Note: the PDK is modified. The flow below ran on ASAP7 with modified .lib files, in which the cells' delays, pin capacitances and power were randomly rescaled. The results are therefore not those of the original ASAP7. The other PDK files (.lef, .gds, wire RC) are unchanged.

==> config.mk <==
export PLATFORM = asap7
export DESIGN_NAME = hsi_frame_ctrl
export DESIGN_NICKNAME = d
export VERILOG_FILES = /design/src/rtl/hsi_frame_ctrl.sv
export SDC_FILE = /design/constraint.sdc
export NUM_CORES = 1
export LEC_CHECK = 0
export ABC_AREA = 1
export BC_NLDM_LIB_FILES = /design/modified/asap7sc7p5t_AO_RVT_FF_nldm_211120.lib /design/modified/asap7sc7p5t_INVBUF_RVT_FF_nldm_220122.lib /design/modified/asap7sc7p5t_OA_RVT_FF_nldm_211120.lib /design/modified/asap7sc7p5t_SIMPLE_RVT_FF_nldm_211120.lib /design/modified/asap7sc7p5t_SEQ_RVT_FF_nldm_220123.lib
export BUFFER_PORTS_ARGS = -buffer_cell BUFx2_ASAP7_75t_R
export CORE_MARGIN = 2
export CORE_UTILIZATION = 40
export CORNER = BC
export DETAILED_ROUTE_END_ITERATION = 16
export HOLD_SLACK_MARGIN = 12.0
export PLACE_DENSITY_LB_ADDON = 0.25
export SLEW_MARGIN = 10
export SYNTH_ARGS = -nofsm -noshare
export SYNTH_HDL_FRONTEND = slang
export SYNTH_SLANG_ARGS = --single-unit
export TNS_END_PERCENT = 20
==> constraint.sdc <==
# times in ps, capacitances in fF
create_clock -name clk -period 370 [get_ports clk]
set_input_delay 37 -clock clk [delete_from_list [all_inputs] [get_ports clk]]
set_output_delay 37 -clock clk [all_outputs]
set_load 5 [all_outputs]
==> src/rtl/hsi_frame_ctrl.sv <==
// rtl/hsi_frame_ctrl.sv - raster frame sequencer feeding the RGB->HSI converter
// Paces upstream pixels into H_DISP x V_DISP timing with blanking and counts converter output.
module hsi_frame_ctrl #(
    parameter int H_DISP  = 640,
    parameter int V_DISP  = 480,
    parameter int H_BLANK = 160,
    parameter int V_BLANK = 45,
    parameter int HS_W    = 96,
    parameter int VS_W    = 2
) (
    input  logic        clk,
    input  logic        rst,
    input  logic        start,
    input  logic        cont_mode,
    input  logic        stop,
    input  logic        pix_valid,
    input  logic [23:0] pix_data,
    output logic        pix_ready,
    output logic        RGB_hsync,
    output logic        RGB_vsync,
    output logic [23:0] RGB_data,
    output logic        RGB_de,
    input  logic        HSI_de,
    output logic        busy,
    output logic        frame_done,
    output logic [15:0] stall_cnt
);
    localparam int H_TOT = H_DISP + H_BLANK;
    localparam int V_TOT = V_DISP + V_BLANK;
    localparam int PIX   = H_DISP * V_DISP;
    localparam int HW    = $clog2(H_TOT);
    localparam int VW    = $clog2(V_TOT);
    localparam int OW    = $clog2(PIX + 1);

    localparam logic [HW-1:0] H_LAST_ACT = HW'(H_DISP - 1);
    localparam logic [HW-1:0] H_BLK_BEG  = HW'(H_DISP);
    localparam logic [HW-1:0] H_END      = HW'(H_TOT - 1);
    localparam logic [HW-1:0] HS_LAST    = HW'(H_DISP + HS_W - 1);
    localparam logic [VW-1:0] V_LAST_ACT = VW'(V_DISP - 1);
    localparam logic [VW-1:0] V_BLK_BEG  = VW'(V_DISP);
    localparam logic [VW-1:0] V_END      = VW'(V_TOT - 1);
    localparam logic [VW-1:0] VS_LAST    = VW'(V_DISP + VS_W - 1);
    localparam logic [OW-1:0] OUT_LAST   = OW'(PIX - 1);

    typedef enum logic [1:0] {IDLE, ACTIVE, HBLANK, VBLANK} state_t;

    state_t        state, state_n;
    logic [HW-1:0] h_cnt, h_n;
    logic [VW-1:0] v_cnt, v_n;
    logic [OW-1:0] out_cnt;
    logic          stop_pend, stop_pend_n;
    logic          accept;
    logic          launch;

    assign pix_ready = (state == ACTIVE);
    assign busy      = (state != IDLE);
    assign accept    = pix_valid & pix_ready;
    assign launch    = (state == IDLE) & start;

    always_comb begin
        state_n     = state;
        h_n         = h_cnt;
        v_n         = v_cnt;
        stop_pend_n = stop_pend | (stop & busy);
        case (state)
            IDLE: begin
                if (start) begin
                    state_n = ACTIVE;
                    h_n     = '0;
                    v_n     = '0;
                end
            end
            ACTIVE: begin
                if (accept) begin
                    if (h_cnt == H_LAST_ACT) begin
                        h_n     = H_BLK_BEG;
                        state_n = HBLANK;
                    end else begin
                        h_n = h_cnt + 1'b1;
                    end
                end
            end
            HBLANK: begin
                if (h_cnt == H_END) begin
                    h_n     = '0;
                    v_n     = v_cnt + 1'b1;
                    state_n = (v_cnt == V_LAST_ACT) ? VBLANK : ACTIVE;
                end else begin
                    h_n = h_cnt + 1'b1;
                end
            end
            VBLANK: begin
                if (h_cnt == H_END) begin
                    h_n = '0;
                    if (v_cnt == V_END) begin
                        v_n = '0;
                        // A pending stop only matters once the whole frame has drained
                        if (cont_mode && !stop_pend) begin
                            state_n = ACTIVE;
                        end else begin
                            state_n     = IDLE;
                            stop_pend_n = 1'b0;
                        end
                    end else begin
                        v_n = v_cnt + 1'b1;
                    end
                end else begin
                    h_n = h_cnt + 1'b1;
                end
            end
            default: state_n = IDLE;
        endcase
    end

    always_ff @(posedge clk) begin
        if (rst) begin
            state      <= IDLE;
            h_cnt      <= '0;
            v_cnt      <= '0;
            stop_pend  <= 1'b0;
            out_cnt    <= '0;
            stall_cnt  <= '0;
            frame_done <= 1'b0;
            RGB_de     <= 1'b0;
            RGB_data   <= '0;
            RGB_hsync  <= 1'b0;
            RGB_vsync  <= 1'b0;
        end else begin
            state      <= state_n;
            h_cnt      <= h_n;
            v_cnt      <= v_n;
            stop_pend  <= stop_pend_n;
            frame_done <= 1'b0;
            RGB_de     <= accept;
            if (accept) begin
                RGB_data <= pix_data;
            end
            RGB_hsync <= ((state == HBLANK) || (state == VBLANK)) &&
                         (h_cnt >= H_BLK_BEG) && (h_cnt <= HS_LAST);
            RGB_vsync <= (state == VBLANK) && (v_cnt >= V_BLK_BEG) && (v_cnt <= VS_LAST);

            if (launch) begin
                out_cnt <= '0;
            end else if (busy && HSI_de) begin
                if (out_cnt == OUT_LAST) begin
                    out_cnt    <= '0;
                    frame_done <= 1'b1;
                end else begin
                    out_cnt <= out_cnt + 1'b1;
                end
            end

            if (launch) begin
                stall_cnt <= '0;
            end else if ((state == ACTIVE) && !pix_valid && (stall_cnt != 16'hFFFF)) begin
                stall_cnt <= stall_cnt + 16'd1;
            end
        end
    end
endmodule
==> asap7_excerpts/config.mk <==
# Some lines of asap7/config.mk
# A value set with ?= is a default, which the design's own settings replace.
export DONT_USE_CELLS          = *x1p*_ASAP7* *xp*_ASAP7*
export DONT_USE_CELLS          += SDF* ICG*
export IO_PLACER_H             ?= M4
export IO_PLACER_V             ?= M5
export PLACE_DENSITY ?= 0.60
export MIN_ROUTING_LAYER       ?= M2
export MIN_CLK_ROUTING_LAYER   ?= M4
export MAX_ROUTING_LAYER       ?= M7
==> asap7_excerpts/tech.lef <==
# Some lines of asap7/lef/asap7_tech_1x_201209.lef
LAYER M1
  TYPE ROUTING ;
  DIRECTION VERTICAL ;
  PITCH 0.036 ;
  WIDTH 0.018 ;
END M1
LAYER M2
  TYPE ROUTING ;
  DIRECTION HORIZONTAL ;
  WIDTH 0.018 ;
  PITCH 0.045 0.036 ;
END M2
LAYER M3
  TYPE ROUTING ;
  DIRECTION VERTICAL ;
  PITCH 0.036 ;
  WIDTH 0.018 ;
END M3
LAYER M4
  TYPE ROUTING ;
  DIRECTION HORIZONTAL ;
  PITCH 0.048 ;
  WIDTH 0.024 ;
END M4
LAYER M5
  TYPE ROUTING ;
  DIRECTION VERTICAL ;
  PITCH 0.048 ;
  WIDTH 0.024 ;
END M5
LAYER M6
  TYPE ROUTING ;
  DIRECTION HORIZONTAL ;
  PITCH 0.064 ;
  WIDTH 0.032 ;
END M6
LAYER M7
  TYPE ROUTING ;
  DIRECTION VERTICAL ;
  PITCH 0.064 ;
  WIDTH 0.032 ;
  TYPE ROUTING ;
  DIRECTION VERTICAL ;
END M7
# Some lines of asap7/lef/asap7sc7p5t_28_R_1x_220121a.lef
SITE asap7sc7p5t
  CLASS CORE ;
  SIZE 0.054 BY 0.270 ;
END asap7sc7p5t
==> asap7_excerpts/setRC.tcl <==
# Some lines of asap7/setRC.tcl
# kohm/um and fF/um, for estimates until the routed wires are extracted.
set_layer_rc -layer M2 -resistance 4.62311E-02 -capacitance 1.84542E-01
set_layer_rc -layer M3 -resistance 3.63251E-02 -capacitance 1.53955E-01
set_layer_rc -layer M4 -resistance 2.03083E-02 -capacitance 1.89434E-01
set_layer_rc -layer M5 -resistance 1.93005E-02 -capacitance 1.71593E-01
set_layer_rc -layer M6 -resistance 1.18619E-02 -capacitance 1.76146E-01
set_layer_rc -layer M7 -resistance 1.25311E-02 -capacitance 1.47030E-01
set_wire_rc -signal -resistance 3.23151E-02 -capacitance 1.73323E-01
set_wire_rc -clock -resistance 5.13971E-02 -capacitance 1.44549E-01
==> asap7_excerpts/modified/cells.lib <==
/* Modified .lib (not the original ASAP7 values) */
/* Excerpt of the modified library that the flow read. It holds, for a selection of cell families,
   the type with the most instances after synthesis of the first run. Some cells of the worst setup
   path after synthesis of the first run are included. Some of that path's arcs have their delay
   table, with only the index points near the path's slews and loads. The other tables are samples,
   cut to their first index points. Units and nominal conditions, the same in each file, are given
   once. Everything else is left out. */
/* /design/modified/asap7sc7p5t_AO_RVT_FF_nldm_211120.lib (modified) */
library (asap7sc7p5t_AO_RVT_FF_nldm_211120) {
  delay_model : table_lookup;
  capacitive_load_unit (1,ff);
  leakage_power_unit : "1pW";
  time_unit : "1ps";
  voltage_unit : "1V";
  input_threshold_pct_fall : 50;
  input_threshold_pct_rise : 50;
  nom_voltage : 0.77;
  output_threshold_pct_fall : 50;
  output_threshold_pct_rise : 50;
  slew_lower_threshold_pct_fall : 10;
  slew_lower_threshold_pct_rise : 10;
  slew_upper_threshold_pct_fall : 90;
  slew_upper_threshold_pct_rise : 90;
  lu_table_template (delay_template_7x7_x1) {
    variable_1 : input_net_transition;
    variable_2 : total_output_net_capacitance;
  }
  cell (AOI21x1_ASAP7_75t_R) {
    area : 0.11664;
    leakage_power () {
      value : 205.213;
    }
    pin (Y) {
      direction : output;
      function : "(!A1 * !B) + (!A2 * !B)";
      max_capacitance : 23.04;
      timing () {
        related_pin : "A2";
        timing_sense : negative_unate;
        timing_type : combinational;
        cell_rise (delay_template_7x7_x1) {
          index_1 ("5, 10");
          index_2 ("0.36, 0.72, 1.44");
          values ( \
            "5.95714, 6.81835, 8.49415", \
            "6.989, 7.89791, 9.59652" \
          );
        }
      }
    }
    pin (A1) {
      direction : input;
      capacitance : 1.46295;
      rise_capacitance : 1.44347;
      fall_capacitance : 1.46295;
    }
    pin (A2) {
      direction : input;
      capacitance : 1.28593;
      rise_capacitance : 1.28483;
      fall_capacitance : 1.28593;
    }
    pin (B) {
      direction : input;
      capacitance : 1.46511;
      rise_capacitance : 1.46511;
      fall_capacitance : 1.46217;
    }
  }
}
/* /design/modified/asap7sc7p5t_INVBUF_RVT_FF_nldm_220122.lib (modified) */
library (asap7sc7p5t_INVBUF_RVT_FF_nldm_211120) {
  lu_table_template (delay_template_7x7_x1) {
    variable_1 : input_net_transition;
    variable_2 : total_output_net_capacitance;
  }
  power_lut_template (power_template_7x7_x1) {
    variable_1 : input_transition_time;
    variable_2 : total_output_net_capacitance;
  }
  cell (BUFx2_ASAP7_75t_R) {
    area : 0.0729;
    leakage_power () {
      value : 127.859;
    }
    pin (Y) {
      direction : output;
      function : "A";
      max_capacitance : 92.16;
    }
    pin (A) {
      direction : input;
      capacitance : 0.640517;
      rise_capacitance : 0.640517;
      fall_capacitance : 0.640144;
    }
  }
  cell (BUFx3_ASAP7_75t_R) {
    area : 0.08748;
    pin (Y) {
      direction : output;
      function : "A";
      max_capacitance : 92.16;
      timing () {
        related_pin : "A";
        timing_sense : positive_unate;
        timing_type : combinational;
        cell_rise (delay_template_7x7_x1) {
          index_1 ("10, 20");
          index_2 ("11.52, 23.04");
          values ( \
            "16.5395, 23.944", \
            "18.4741, 25.881" \
          );
        }
      }
    }
    pin (A) {
      direction : input;
      capacitance : 0.769799;
      rise_capacitance : 0.769636;
      fall_capacitance : 0.769799;
    }
  }
  cell (INVx1_ASAP7_75t_R) {
    area : 0.04374;
    leakage_power () {
      value : 65.5586;
    }
    pin (Y) {
      direction : output;
      function : "!A";
      max_capacitance : 46.08;
      timing () {
        related_pin : "A";
        timing_sense : negative_unate;
        timing_type : combinational;
        cell_rise (delay_template_7x7_x1) {
          index_1 ("5, 10");
          index_2 ("0.72, 1.44, 2.88");
          values ( \
            "5.76583, 7.9582, 12.2512", \
            "7.40664, 9.8251, 14.0988" \
          );
        }
      }
      internal_power () {
        related_pin : "A";
        rise_power (power_template_7x7_x1) {
          index_1 ("5, 10, 20");
          index_2 ("0.72, 1.44, 2.88");
          values ( \
            "0.145186, 0.149528, 0.153091", \
            "0.139789, 0.142403, 0.145047", \
            "0.141674, 0.142695, 0.143547" \
          );
        }
      }
    }
    pin (A) {
      direction : input;
      capacitance : 0.786273;
      rise_capacitance : 0.78623;
      fall_capacitance : 0.786273;
    }
  }
}
/* /design/modified/asap7sc7p5t_OA_RVT_FF_nldm_211120.lib (modified) */
library (asap7sc7p5t_OA_RVT_FF_nldm_211120) {
  lu_table_template (delay_template_7x7_x1) {
    variable_1 : input_net_transition;
    variable_2 : total_output_net_capacitance;
  }
  cell (OA211x2_ASAP7_75t_R) {
    area : 0.11664;
    leakage_power () {
      value : 132.943;
    }
    pin (Y) {
      direction : output;
      function : "(A1 * B * C) + (A2 * B * C)";
      max_capacitance : 92.16;
      timing () {
        related_pin : "A1";
        timing_sense : positive_unate;
        timing_type : combinational;
        cell_rise (delay_template_7x7_x1) {
          index_1 ("5, 10, 20");
          index_2 ("1.44, 2.88, 5.76");
          values ( \
            "23.2308, 26.6922, 32.4091", \
            "24.9344, 28.281, 34.0254", \
            "28.2145, 31.6423, 37.3651" \
          );
        }
      }
    }
    pin (A1) {
      direction : input;
      capacitance : 0.671046;
      rise_capacitance : 0.665432;
      fall_capacitance : 0.671046;
    }
    pin (A2) {
      direction : input;
      capacitance : 0.70732;
      rise_capacitance : 0.706883;
      fall_capacitance : 0.70732;
    }
    pin (B) {
      direction : input;
      capacitance : 0.541901;
      rise_capacitance : 0.541901;
      fall_capacitance : 0.533561;
    }
    pin (C) {
      direction : input;
      capacitance : 0.554604;
      rise_capacitance : 0.554604;
      fall_capacitance : 0.544536;
    }
  }
}
/* /design/modified/asap7sc7p5t_SIMPLE_RVT_FF_nldm_211120.lib (modified) */
library (asap7sc7p5t_SIMPLE_RVT_FF_nldm_250407) {
  lu_table_template (delay_template_7x7) {
    variable_1 : input_net_transition;
    variable_2 : total_output_net_capacitance;
  }
  power_lut_template (power_template_7x7) {
    variable_1 : input_transition_time;
    variable_2 : total_output_net_capacitance;
  }
  cell (AND2x2_ASAP7_75t_R) {
    area : 0.08748;
    cell_leakage_power : 120.634;
    leakage_power () {
      value : 120.634;
    }
    pin (Y) {
      direction : output;
      function : "(A * B)";
      max_capacitance : 92.16;
      timing () {
        related_pin : "A";
        timing_sense : positive_unate;
        timing_type : combinational;
        cell_rise (delay_template_7x7) {
          index_1 ("5, 10");
          index_2 ("1.44, 2.88");
          values ( \
            "14.5132, 16.9983", \
            "15.4819, 17.9646" \
          );
        }
      }
    }
    pin (A) {
      direction : input;
      capacitance : 0.599459;
      rise_capacitance : 0.599459;
      fall_capacitance : 0.58749;
    }
    pin (B) {
      direction : input;
      capacitance : 0.611632;
      rise_capacitance : 0.610707;
      fall_capacitance : 0.611632;
    }
  }
  cell (NAND2x1_ASAP7_75t_R) {
    area : 0.08748;
    cell_leakage_power : 175.255;
    leakage_power () {
      value : 175.255;
    }
    pin (Y) {
      direction : output;
      function : "(!A) + (!B)";
      max_capacitance : 46.08;
      timing () {
        related_pin : "B";
        timing_sense : negative_unate;
        timing_type : combinational;
        cell_rise (delay_template_7x7) {
          index_1 ("40, 80");
          index_2 ("1.44, 2.88, 5.76, 11.52");
          values ( \
            "13.7619, 18.4671, 25.8281, 38.2748", \
            "18.6861, 24.8542, 34.598, 49.4657" \
          );
        }
      }
      internal_power () {
        related_pin : "B";
        rise_power (power_template_7x7) {
          index_1 ("5, 10");
          index_2 ("0.72, 1.44, 2.88");
          values ( \
            "0.150215, 0.164234, 0.177061", \
            "0.137005, 0.149168, 0.163315" \
          );
        }
      }
    }
    pin (A) {
      direction : input;
      capacitance : 1.2732;
      rise_capacitance : 1.2732;
      fall_capacitance : 1.23347;
    }
    pin (B) {
      direction : input;
      capacitance : 1.27505;
      rise_capacitance : 1.27315;
      fall_capacitance : 1.27505;
    }
  }
  cell (NOR2x1_ASAP7_75t_R) {
    area : 0.08748;
    cell_leakage_power : 97.7093;
    leakage_power () {
      value : 97.7093;
    }
    pin (Y) {
      direction : output;
      function : "(!A * !B)";
      max_capacitance : 46.08;
      timing () {
        related_pin : "A";
        timing_sense : negative_unate;
        timing_type : combinational;
        cell_fall (delay_template_7x7) {
          index_1 ("20, 40");
          index_2 ("2.88, 5.76, 11.52");
          values ( \
            "22.1179, 31.0568, 48.6373", \
            "28.619, 39.2574, 57.1308" \
          );
        }
      }
    }
    pin (A) {
      direction : input;
      capacitance : 1.13302;
      rise_capacitance : 1.09486;
      fall_capacitance : 1.13302;
    }
    pin (B) {
      direction : input;
      capacitance : 1.14836;
      rise_capacitance : 1.14836;
      fall_capacitance : 1.14632;
    }
  }
  cell (OR3x1_ASAP7_75t_R) {
    area : 0.08748;
    pin (Y) {
      direction : output;
      function : "(A) + (B) + (C)";
      max_capacitance : 46.08;
      timing () {
        related_pin : "C";
        timing_sense : positive_unate;
        timing_type : combinational;
        cell_rise (delay_template_7x7) {
          index_1 ("10, 20, 40");
          index_2 ("0.72, 1.44");
          values ( \
            "9.80493, 11.4698", \
            "11.644, 13.3323", \
            "14.0624, 15.7425" \
          );
        }
      }
    }
    pin (A) {
      direction : input;
      capacitance : 0.719065;
      rise_capacitance : 0.719065;
      fall_capacitance : 0.717714;
    }
    pin (B) {
      direction : input;
      capacitance : 0.674506;
      rise_capacitance : 0.661606;
      fall_capacitance : 0.674506;
    }
    pin (C) {
      direction : input;
      capacitance : 0.710895;
      rise_capacitance : 0.696479;
      fall_capacitance : 0.710895;
    }
  }
  cell (OR4x1_ASAP7_75t_R) {
    area : 0.10206;
    cell_leakage_power : 125.654;
    leakage_power () {
      value : 125.654;
    }
    pin (Y) {
      direction : output;
      function : "(A) + (B) + (C) + (D)";
      max_capacitance : 46.08;
    }
    pin (A) {
      direction : input;
      capacitance : 0.722623;
      rise_capacitance : 0.722623;
      fall_capacitance : 0.720918;
    }
    pin (B) {
      direction : input;
      capacitance : 0.67501;
      rise_capacitance : 0.662358;
      fall_capacitance : 0.67501;
    }
    pin (C) {
      direction : input;
      capacitance : 0.673567;
      rise_capacitance : 0.659633;
      fall_capacitance : 0.673567;
    }
    pin (D) {
      direction : input;
      capacitance : 0.693487;
      rise_capacitance : 0.678337;
      fall_capacitance : 0.693487;
    }
  }
  cell (XOR2x2_ASAP7_75t_R) {
    area : 0.16038;
    cell_leakage_power : 405.34;
    leakage_power () {
      value : 405.34;
    }
    pin (Y) {
      direction : output;
      function : "(A * !B) + (!A * B)";
      max_capacitance : 92.16;
      timing () {
        related_pin : "A";
        timing_sense : non_unate;
        timing_type : combinational;
        cell_rise (delay_template_7x7) {
          index_1 ("5, 10, 20");
          index_2 ("1.44, 2.88");
          values ( \
            "28.6345, 31.8392", \
            "30.4534, 33.6632", \
            "33.6167, 36.8292" \
          );
        }
      }
    }
    pin (A) {
      direction : input;
      capacitance : 1.01574;
      rise_capacitance : 0.937093;
      fall_capacitance : 1.01574;
    }
    pin (B) {
      direction : input;
      capacitance : 1.10337;
      rise_capacitance : 1.10337;
      fall_capacitance : 1.0967;
    }
  }
}
/* /design/modified/asap7sc7p5t_SEQ_RVT_FF_nldm_220123.lib (modified) */
library (asap7sc7p5t_SEQ_RVT_FF_nldm_220123) {
  lu_table_template (delay_template_7x7) {
    variable_1 : input_net_transition;
    variable_2 : total_output_net_capacitance;
  }
  power_lut_template (passive_power_template_7x1) {
    variable_1 : input_transition_time;
  }
  cell (DFFHQNx1_ASAP7_75t_R) {
    area : 0.2916;
    leakage_power () {
      value : 182.345;
    }
    pin (QN) {
      direction : output;
      function : "IQN";
      max_capacitance : 46.08;
      timing () {
        related_pin : "CLK";
        timing_sense : non_unate;
        timing_type : rising_edge;
        cell_rise (delay_template_7x7) {
          index_1 ("5, 10");
          index_2 ("1.44, 2.88, 5.76");
          values ( \
            "42.6491, 48.9128, 59.3969", \
            "44.4122, 50.683, 61.1907" \
          );
        }
      }
    }
    pin (CLK) {
      direction : input;
      capacitance : 0.631632;
      rise_capacitance : 0.626113;
      fall_capacitance : 0.631632;
      internal_power () {
        when : "(!D * !QN)";
        fall_power (passive_power_template_7x1) {
          index_1 ("5, 10, 20");
          values ( \
            "0.627747, 0.62268, 0.61817" \
          );
        }
      }
    }
    pin (D) {
      direction : input;
      capacitance : 0.751833;
      rise_capacitance : 0.751833;
      fall_capacitance : 0.7493;
    }
    ff (IQN,IQNN) {
      clocked_on : "CLK";
      next_state : "!D";
    }
  }
}
(results with the modified .lib)
The excerpt's cells in the synthesized netlist of the first run.
Cells by type: NAND2x1 (count 117, area 10.235 sq um); INVx1 (count 103, area 4.505 sq um); DFFHQNx1 (count 86, area 25.078 sq um); NOR2x1 (count 41, area 3.587 sq um); AOI21x1 (count 37, area 4.316 sq um); OR4x1 (count 36, area 3.674 sq um); OA211x2 (count 25, area 2.916 sq um); AND2x2 (count 14, area 1.225 sq um); BUFx2 (count 14, area 1.021 sq um); OR3x1 (count 12, area 1.050 sq um); XOR2x2 (count 10, area 1.604 sq um); BUFx3 (count 3, area 0.262 sq um); types not in the excerpt (19) (count 107, area 12.072 sq um); total (count 605, area 71.544 sq um).

Worst setup path after synthesis of the first run, arc by arc. OpenSTA, ideal clock, no wires.

Path type: register -> register. Launch clock arrival: 0.0 ps.

Arc by arc: DFFHQNx1 (arc CLK -> QN, edges rise -> rise, input transition 0.0 ps, output load 4.45 fF, arc delay 52.8 ps, output arrival 52.8 ps); NOR2x1 (arc A -> Y, edges rise -> fall, input transition 39.9 ps, output load 4.55 fF, arc delay 34.8 ps, output arrival 87.6 ps); NAND2x1 (arc B -> Y, edges fall -> rise, input transition 42.8 ps, output load 4.07 fF, arc delay 22.0 ps, output arrival 109.6 ps); OR3x1 (arc C -> Y, edges rise -> rise, input transition 30.5 ps, output load 1.35 fF, arc delay 14.4 ps, output arrival 124.0 ps); OR2x2 (arc B -> Y, edges rise -> rise, input transition 8.6 ps, output load 3.39 fF, arc delay 14.0 ps, output arrival 138.0 ps); BUFx3 (arc A -> Y, edges rise -> rise, input transition 10.6 ps, output load 14.04 fF, arc delay 18.3 ps, output arrival 156.3 ps); NAND2x1 (arc B -> Y, edges rise -> fall, input transition 22.3 ps, output load 3.18 fF, arc delay 12.1 ps, output arrival 168.3 ps); OR2x2 (arc B -> Y, edges fall -> fall, input transition 16.2 ps, output load 1.29 fF, arc delay 15.3 ps, output arrival 183.6 ps); AOI21x1 (arc A2 -> Y, edges fall -> rise, input transition 6.7 ps, output load 0.75 fF, arc delay 7.3 ps, output arrival 190.9 ps).

Arrival: 190.9 ps. Required time: 352.6 ps. Setup slack: 161.8 ps.

(results with the modified .lib)
==> results of run 1 <==
cell usage in the layout, fill, tap and decap left out, drive strengths merged, types with 3 or more instances in the layout:
master / count
AOI21: 37
AND4: 3
OR3: 12
OAI21: 4
OA211: 25
XOR2: 10
BUF: 92
INV: 114
OA21: 5
AND3: 8
OR2: 29
OR4: 36
NOR2: 43
AND2: 14
NAND3: 23
DFFHQN: 86
AO21: 12
NAND2: 120
critical path, stage by stage, from the launching register on:
cell and delay (ps):
DFFHQNx1 78, NAND2x2 25, INVx1 12, NAND2x1 11
AND2x2 40, INVx2 48, AO21x1 29, OAI21x1 13
logic make-up after synthesis:
family | synth area share (%)
AO/OA/AOI/OAI | 14.00
flip-flops | 35.05
XOR/XNOR | 2.242
buffers and inverters | 9.232
AND/OR/NAND/NOR | 39.47
flip-flops by register name, indices dropped and copies added, names as in the netlist:
signal and cells:
state 2, RGB_data 24, v_cnt 10, out_cnt 19
RGB_vsync 1, stop_pend 1, RGB_de 1, frame_done 1
RGB_hsync 1, stall_cnt 16, h_cnt 10
where the power goes:
part	internal [mW]	total (mW)	switching [mW]
clock	0.0541	0.202	0.148
sequential	0.357	0.395	0.0381
combinational	0.0929	0.354	0.261
total	0.503	0.951	0.447
area by class of cell:
| cell class | count | share of cell area (%) |
|---|---|---|
| repair buffers | 81 | 7.438 |
| clock inverters | 5 | 0.5092 |
| clock buffers | 11 | 1.437 |
| multi-input cells | 390 | 49.72 |
| flip-flops and latches | 86 | 31.28 |
| inverters | 109 | 6.128 |
| well taps | 96 | 3.492 |
metal layers:
layer	vias up	wire length [um]	part of all wire [%]
M2	2641	529	38
M1	2084	-	-
M6	0	0	0
M4	88	83	6.0
M5	0	86	6.2
M7	-	0	0
M3	225	692	50
stage by stage:
stage | setup slack (ps) | area [sq um] | std cells | power [mW]
2_1_floorplan | 161.8 | 71.54 | 605 | 0.7087
3_3_place_gp | 102.9 | 78.54 | 761 | 0.7590
3_5_place_dp | 97.49 | 78.54 | 761 | 0.7610
4_1_cts | 92.99 | 80.18 | 778 | 0.9588
5_1_grt | 82.55 | 80.18 | 778 | 0.9861
6_report | 93.35 | 80.18 | 778 | 0.9511
final timing paths:
| kind | start | endpoint | slack, ps | cells past startpoint |
|---|---|---|---|---|
| hold / removal | pix_valid | RGB_de$_SDFF_PP0_ | 16 | 3 |
| setup / recovery | state[0]$_SDFFE_PP0P_ | v_cnt[5]$_SDFFE_PP0P_ | 93 | 7 |
| hold reg to reg | stall_cnt[5]$_SDFFE_PP0P_ | stall_cnt[5]$_SDFFE_PP0P_ | 45 | 1 |
| setup reg to reg | state[0]$_SDFFE_PP0P_ | v_cnt[5]$_SDFFE_PP0P_ | 93 | 7 |
==> impl_summary.log, run 1 <==
INFO  metric ys_dominant_reg_cell = DFFHQNx1
INFO  metric post_drt_wl_per_cell = 1.788 um
INFO  metric ctsRootBufferMaster = BUFx4
INFO  metric worstPathMaxFanout = 16
INFO  metric setup_tns = 0 ps
INFO  metric max_cap_viol_count = 0
INFO  metric power_leakage = 85.23 nW
INFO  metric finalSetupViolCount = 0
INFO  metric grt_use_m4 = 1.540%
INFO  metric finalWorstPathRequiredPeriod = 276.7 ps
INFO  metric timing_max_transition_violations_final = 0
INFO  metric required = 391 ps
INFO  metric initial_utilization = 41.56%
INFO  metric portion_of_the_post_synthesis_area_used_by_sequential_elements = 35.05%
INFO  metric drt_first_pass_iters = 3
INFO  metric m3_layer_usage_reported_by_global_route = 11.60%
INFO  metric cts_htree_levels = 3
INFO  metric drt_drc_violations_left = 0
INFO  metric antenna_left = 0
INFO  metric cts_num_sinks = 86
INFO  metric postCtsSetupBuffers = 0
INFO  metric cts_tree = done
INFO  metric die_area = 301.8 sq um
INFO  metric avgSynthCellArea = 0.1183 sq um
INFO  metric synth_commonest_cells = NAND2x1 (117), INVx1 (103), DFFHQNx1 (86), NOR2x1 (41), AOI21x1 (37)
INFO  metric multiInputGateArea = 39.86 sq um
INFO  metric grt_max_degree = 49
INFO  metric die_w = 17.37 um
INFO  metric ctsResizeCount = 0
INFO  metric final-seq-area = 25.08 sq um
INFO  metric netlist-cell-type-count = 31
INFO  metric ys_async_sr_fraction = 0%
INFO  metric maxClockFrequency = 3615 MHz
INFO  metric worstSetupPathType = register to register
INFO  metric worst_setup_path_start_kind = register
INFO  metric worst_clock_skew = 2.931 ps
INFO  metric worst_slew_pin_tran = 111.1 ps
INFO  metric rsz0062_at_grt = false
INFO  metric cellPowerDensity = 11860 nW/um^2
INFO  metric utilization = 46.57%
INFO  metric total_inserted_antenna_cells = 0
INFO  metric place.detailed.hpwl = 1071 um
INFO  metric cts-hold-fix-buffers = 1
INFO  metric ys_seq_elements = 86
INFO  metric synth_warnings = 1
INFO  metric core = 172.2 sq um
INFO  metric timing.critical_path.to_type = register
INFO  metric globalRouteOverflowTotal = 0
INFO  metric gp_congestion = 0.5728
INFO  metric finalNetCount = 708
INFO  metric floorplan.rows = 48
INFO  metric status = complete, no violations
INFO  metric drtIter0Drc = 112
INFO  metric hold_path_class = primary input to register
INFO  metric final_min_period_over_clock_period = 74.77%
INFO  metric drive_gt1_share = 28.01%
INFO  metric synthDominantAreaCellType = DFFHQNx1
INFO  metric clockBufferDepth = 2
INFO  metric timing.slew.headroom = 65.29%
INFO  metric gr-usage-m2 = 11.70%
INFO  metric avgViaCountPerCell = 6.476
INFO  metric synth_top_cells_by_area = DFFHQNx1 (35%), NAND2x1 (14%), INVx1 (6.3%)
INFO  metric crit_arrival = 298 ps
INFO  metric drt_wl_total = 1391 um
INFO  metric fin_hold_ws = 16.17 ps
INFO  metric post_synth_instance_area = 71.54 sq um
INFO  metric dieHeight = 17.37 um
INFO  metric grt_pass1_wl = 2246 um
INFO  metric layout.filler_cells = 939
INFO  metric grt_pass1_vias = 4797
INFO  metric yosysMostFrequentCell = NAND2x1
INFO  metric grt-busiest-layer = M2
INFO  metric synth_top_area_share = 35.05%
INFO  metric postSynthCellCount = 605
INFO  metric clkSlewWorstSetupHoldPaths = 17 ps
INFO  metric count_of_vias_placed_by_the_detailed_router = 5038
INFO  metric grt_util_all_layers = 5.654%
INFO  metric peakVddDrop = 0.002987 V
INFO  metric cts-buffers-inserted = 9
INFO  metric count_of_input_and_output_buffers = 76
INFO  metric final_hold_viol_count = 0
INFO  metric mappedNetlistNets = 636
INFO  metric io_pins = 77
INFO  metric skew_pair_late_insertion_delay = 37 ps
INFO  metric layout-area-overhead-vs-synth = 12.06%
Power figures use the tool's default switching activity.
==> run 2, diff against run 1 <==
clock period = 240 ps   (was 370 ps; I/O delays follow)
(results with the modified .lib)
==> run 2 against run 1 <==
Clock power increased by 62%. Non-clock buffer count increased by 42. Routed wire length increased by 2.7%. Clock-buffer cell count unchanged. Die area unchanged. Global-route usage increased by 0.10 points. Power increased by 58%. Worst hold slack got worse by 2.4 ps. Critical path depth increased by 1. Fmax increased by 26%. Largest cell class unchanged. Sequential share of layout area decreased by 1.3 points. Sequential power increased by 52%.
==> impl_summary.log, run 2 (same netlist as run 1, synthesis figures left out) <==
INFO  metric whs_endpoint = v_cnt[7]$_SDFFE_PP0P_
INFO  metric count_of_vias_placed_by_the_detailed_router = 5272 (+4.6%)
INFO  metric final_hold_viol_count = 0 (unchanged)
INFO  metric layout.filler_cells = 915 (-2.6%)
INFO  metric critPathSlowestCell = DFFHQNx1
INFO  metric hold_path_depth = 3 (unchanged)
INFO  metric floorplan.rows = 48 (unchanged)
INFO  metric clkSlewWorstSetupHoldPaths = 17 ps (about the same)
INFO  metric gp_congestion = 0.5477 (-4.4%)
INFO  metric wl_m4 = 80 um (-3.6%)
INFO  metric io_pins = 77 (unchanged)
INFO  metric drive_gt1_share = 32.18% (+4.2 points)
INFO  metric avgViaCountPerCell = 6.429 (-0.72%)
INFO  metric worstPathMaxFanout = 10 (-6)
INFO  metric finalWorstPathRequiredPeriod = 219.6 ps (-57.09 ps)
INFO  metric hold_path_class = primary input to register
INFO  metric maxClockFrequency = 4554 MHz (+26%)
INFO  metric finalSetupViolCount = 0 (unchanged)
INFO  metric total_inserted_antenna_cells = 0 (unchanged)
INFO  metric count_of_input_and_output_buffers = 76 (unchanged)
INFO  metric utilization = 48.61% (+2.0 points)
INFO  metric most_common_cell_after_layout_fill_and_taps_aside = NAND2x1
INFO  metric setup_tns = 0 ps (unchanged)
INFO  metric status = complete, no violations
INFO  metric hold_start = rst
INFO  metric core = 172.2 sq um (unchanged)
INFO  metric place.detailed.hpwl = 1094 um (+2.2%)
INFO  metric crit_path_cell_trace = NOR2x1 -> NAND2x1 -> OR3x1 -> OR2x2 -> NAND2x2 -> INVx2 -> NAND2x1 -> AOI21x1
INFO  metric cts_num_sinks = 86 (unchanged)
INFO  metric drtIter0Drc = 112 (unchanged)
INFO  metric globalRouteOverflowTotal = 0 (unchanged)
INFO  metric drt_first_pass_iters = 3 (unchanged)
INFO  metric cellPowerDensity = 17920 nW/um^2 (+51%)
INFO  metric worst_clock_skew = 3.604 ps (+0.6733 ps)
INFO  metric antenna_left = 0 (unchanged)
INFO  metric peakVddDrop = 0.005242 V (+75%)
INFO  metric required = 262 ps (-129 ps)
INFO  metric die_area = 301.8 sq um (unchanged)
INFO  metric cp_top_family = simple AND/OR/NAND/NOR gates
INFO  metric skew_pair_late_insertion_delay = 37 ps (about the same)
INFO  metric drt_wl_total = 1428 um (+2.7%)
INFO  metric timing_max_transition_violations_final = 0 (unchanged)
INFO  metric largest_register_ffs = 24 (unchanged)
INFO  metric dieHeight = 17.37 um (unchanged)
INFO  metric rsz0062_at_grt = false
INFO  metric ctsResizeCount = 0 (unchanged)
INFO  metric rr_startpoint = stall_cnt[0]$_SDFFE_PP0P_
INFO  metric wl_m3 = 723 um (+4.5%)
INFO  metric die_w = 17.37 um (unchanged)
INFO  metric finalNetCount = 750 (+5.9%)
INFO  metric r2r_end = stall_cnt[7]$_SDFFE_PP0P_
INFO  metric worstSetupPathType = register to register
INFO  metric cts_htree_levels = 3 (unchanged)
INFO  metric critical-path-max-stage-delay = 59 ps (-19 ps)
INFO  metric grt_util_all_layers = 5.754% (+0.10 points)
INFO  metric grt_pass1_vias = 5012 (+4.5%)
INFO  metric highest_layer = M5
INFO  metric ctsRootBufferMaster = BUFx4
INFO  metric grt_max_degree = 49 (unchanged)
INFO  metric initial_utilization = 41.56% (unchanged)
INFO  metric layout-area-overhead-vs-synth = 16.98%
INFO  metric max_cap_viol_count = 0 (unchanged)
INFO  metric worst_slew_pin_tran = 92.71 ps (-18.36 ps)
INFO  metric cts-hold-fix-buffers = 30 (+29)
INFO  metric worst_setup_path_start_kind = register
INFO  metric sum_of_routed_wire_segments_on_m2 = 553 um (+4.5%)
INFO  metric timing.reg2reg.worst_path_depth = 8 (+1)
INFO  metric power_leakage = 89.06 nW (+4.5%)
INFO  metric reg_top3 = RGB_data: 24 flops, out_cnt: 19 flops, stall_cnt: 16 flops
INFO  metric r2r_setup_slack = 20 ps (-73 ps)
INFO  metric register_name_with_the_most_flops = RGB_data
INFO  metric cp_num_buf_inv = 1 (-1)
INFO  metric timing.slew.headroom = 71.03% (+5.7 points)
INFO  metric crit_arrival = 242 ps (-56 ps)
INFO  metric postCtsSetupBuffers = 0 (unchanged)
INFO  metric critPathMostFrequentCell = NAND2x1
INFO  metric final_min_period_over_clock_period = 91.49% (+17 points)
INFO  metric grt_pass1_wl = 2331 um (+3.8%)
INFO  metric cts-buffers-inserted = 9 (unchanged)
INFO  metric post_drt_wl_per_cell = 1.741 um (-2.6%)
INFO  metric drt_drc_violations_left = 0 (unchanged)
INFO  metric cts_tree = done
INFO  metric timing.critical_path.to_type = register
INFO  metric layout.cells.most_common_list = NAND2x1 (117), BUFx2 (112), INVx1 (103)
INFO  metric clockBufferDepth = 2 (unchanged)
run 2: per-stage QoR:
step	instances	setup WS [ps]	hold WS, ps	area [sq um]	power (mW)
finish	820	20.44	13.79	83.69	1.499
global route	820	12.84	12.02	83.69	1.556
CTS	814	21.34	12.32	83.25	1.510
detailed placement	768	22.90	35.48	79.21	1.183
global placement	768	27.27	35.52	79.21	1.178
floorplan	605	31.77	22.97	71.54	1.093
run 2: layout make-up:
cell class,count,area (sq um),area share [%]
Multi-Input combinational cell,390,39.86,47.63
Inverter,109,4.913,5.871
Sequential cell,86,25.08,29.97
Clock inverter,5,0.6998,0.8362
Timing Repair Buffer,123,9.185,10.98
Tap cell,96,2.799,3.345
Clock buffer,11,1.152,1.376
run 2: worst register-to-register path, stage delays in order (launching register included):
cell and delay [ps]:
DFFHQNx1 59, NOR2x1 37, NAND2x1 25, OR3x1 16
OR2x2 16, NAND2x2 16, INVx2 19, NAND2x1 9
AOI21x1 8
run 2: worst max path at each step:
stage / start / slack, ps / depth (start not counted) / to
6_report: stall_cnt[0]$_SDFFE_PP0P_ / 20 / 8 / stall_cnt[7]$_SDFFE_PP0P_
5_1_grt: stall_cnt[0]$_SDFFE_PP0P_ / 13 / 8 / stall_cnt[8]$_SDFFE_PP0P_
4_1_cts: stall_cnt[0]$_SDFFE_PP0P_ / 21 / 8 / stall_cnt[7]$_SDFFE_PP0P_
3_5_place_dp: stall_cnt[0]$_SDFFE_PP0P_ / 23 / 8 / stall_cnt[7]$_SDFFE_PP0P_
3_3_place_gp: stall_cnt[0]$_SDFFE_PP0P_ / 27 / 8 / stall_cnt[14]$_SDFFE_PP0P_
2_1_floorplan: stall_cnt[0]$_SDFFE_PP0P_ / 32 / 8 / stall_cnt[10]$_SDFFE_PP0P_
run 2: layer usage:
layer	vias up	global-route usage (%)
M6	0	0
M2	2811	12.11
M1	2168	-
M5	0	1.894
M4	77	1.825
M3	216	11.98
M7	-	0
run 2: power by group:
group	internal [mW]	switching, mW	total, mW	leakage (nW)
Sequential	0.549	0.0495	0.599	17.1
Clock	0.0869	0.240	0.327	2.04
Combinational	0.155	0.418	0.573	69.9
Total	0.791	0.708	1.50	89.1
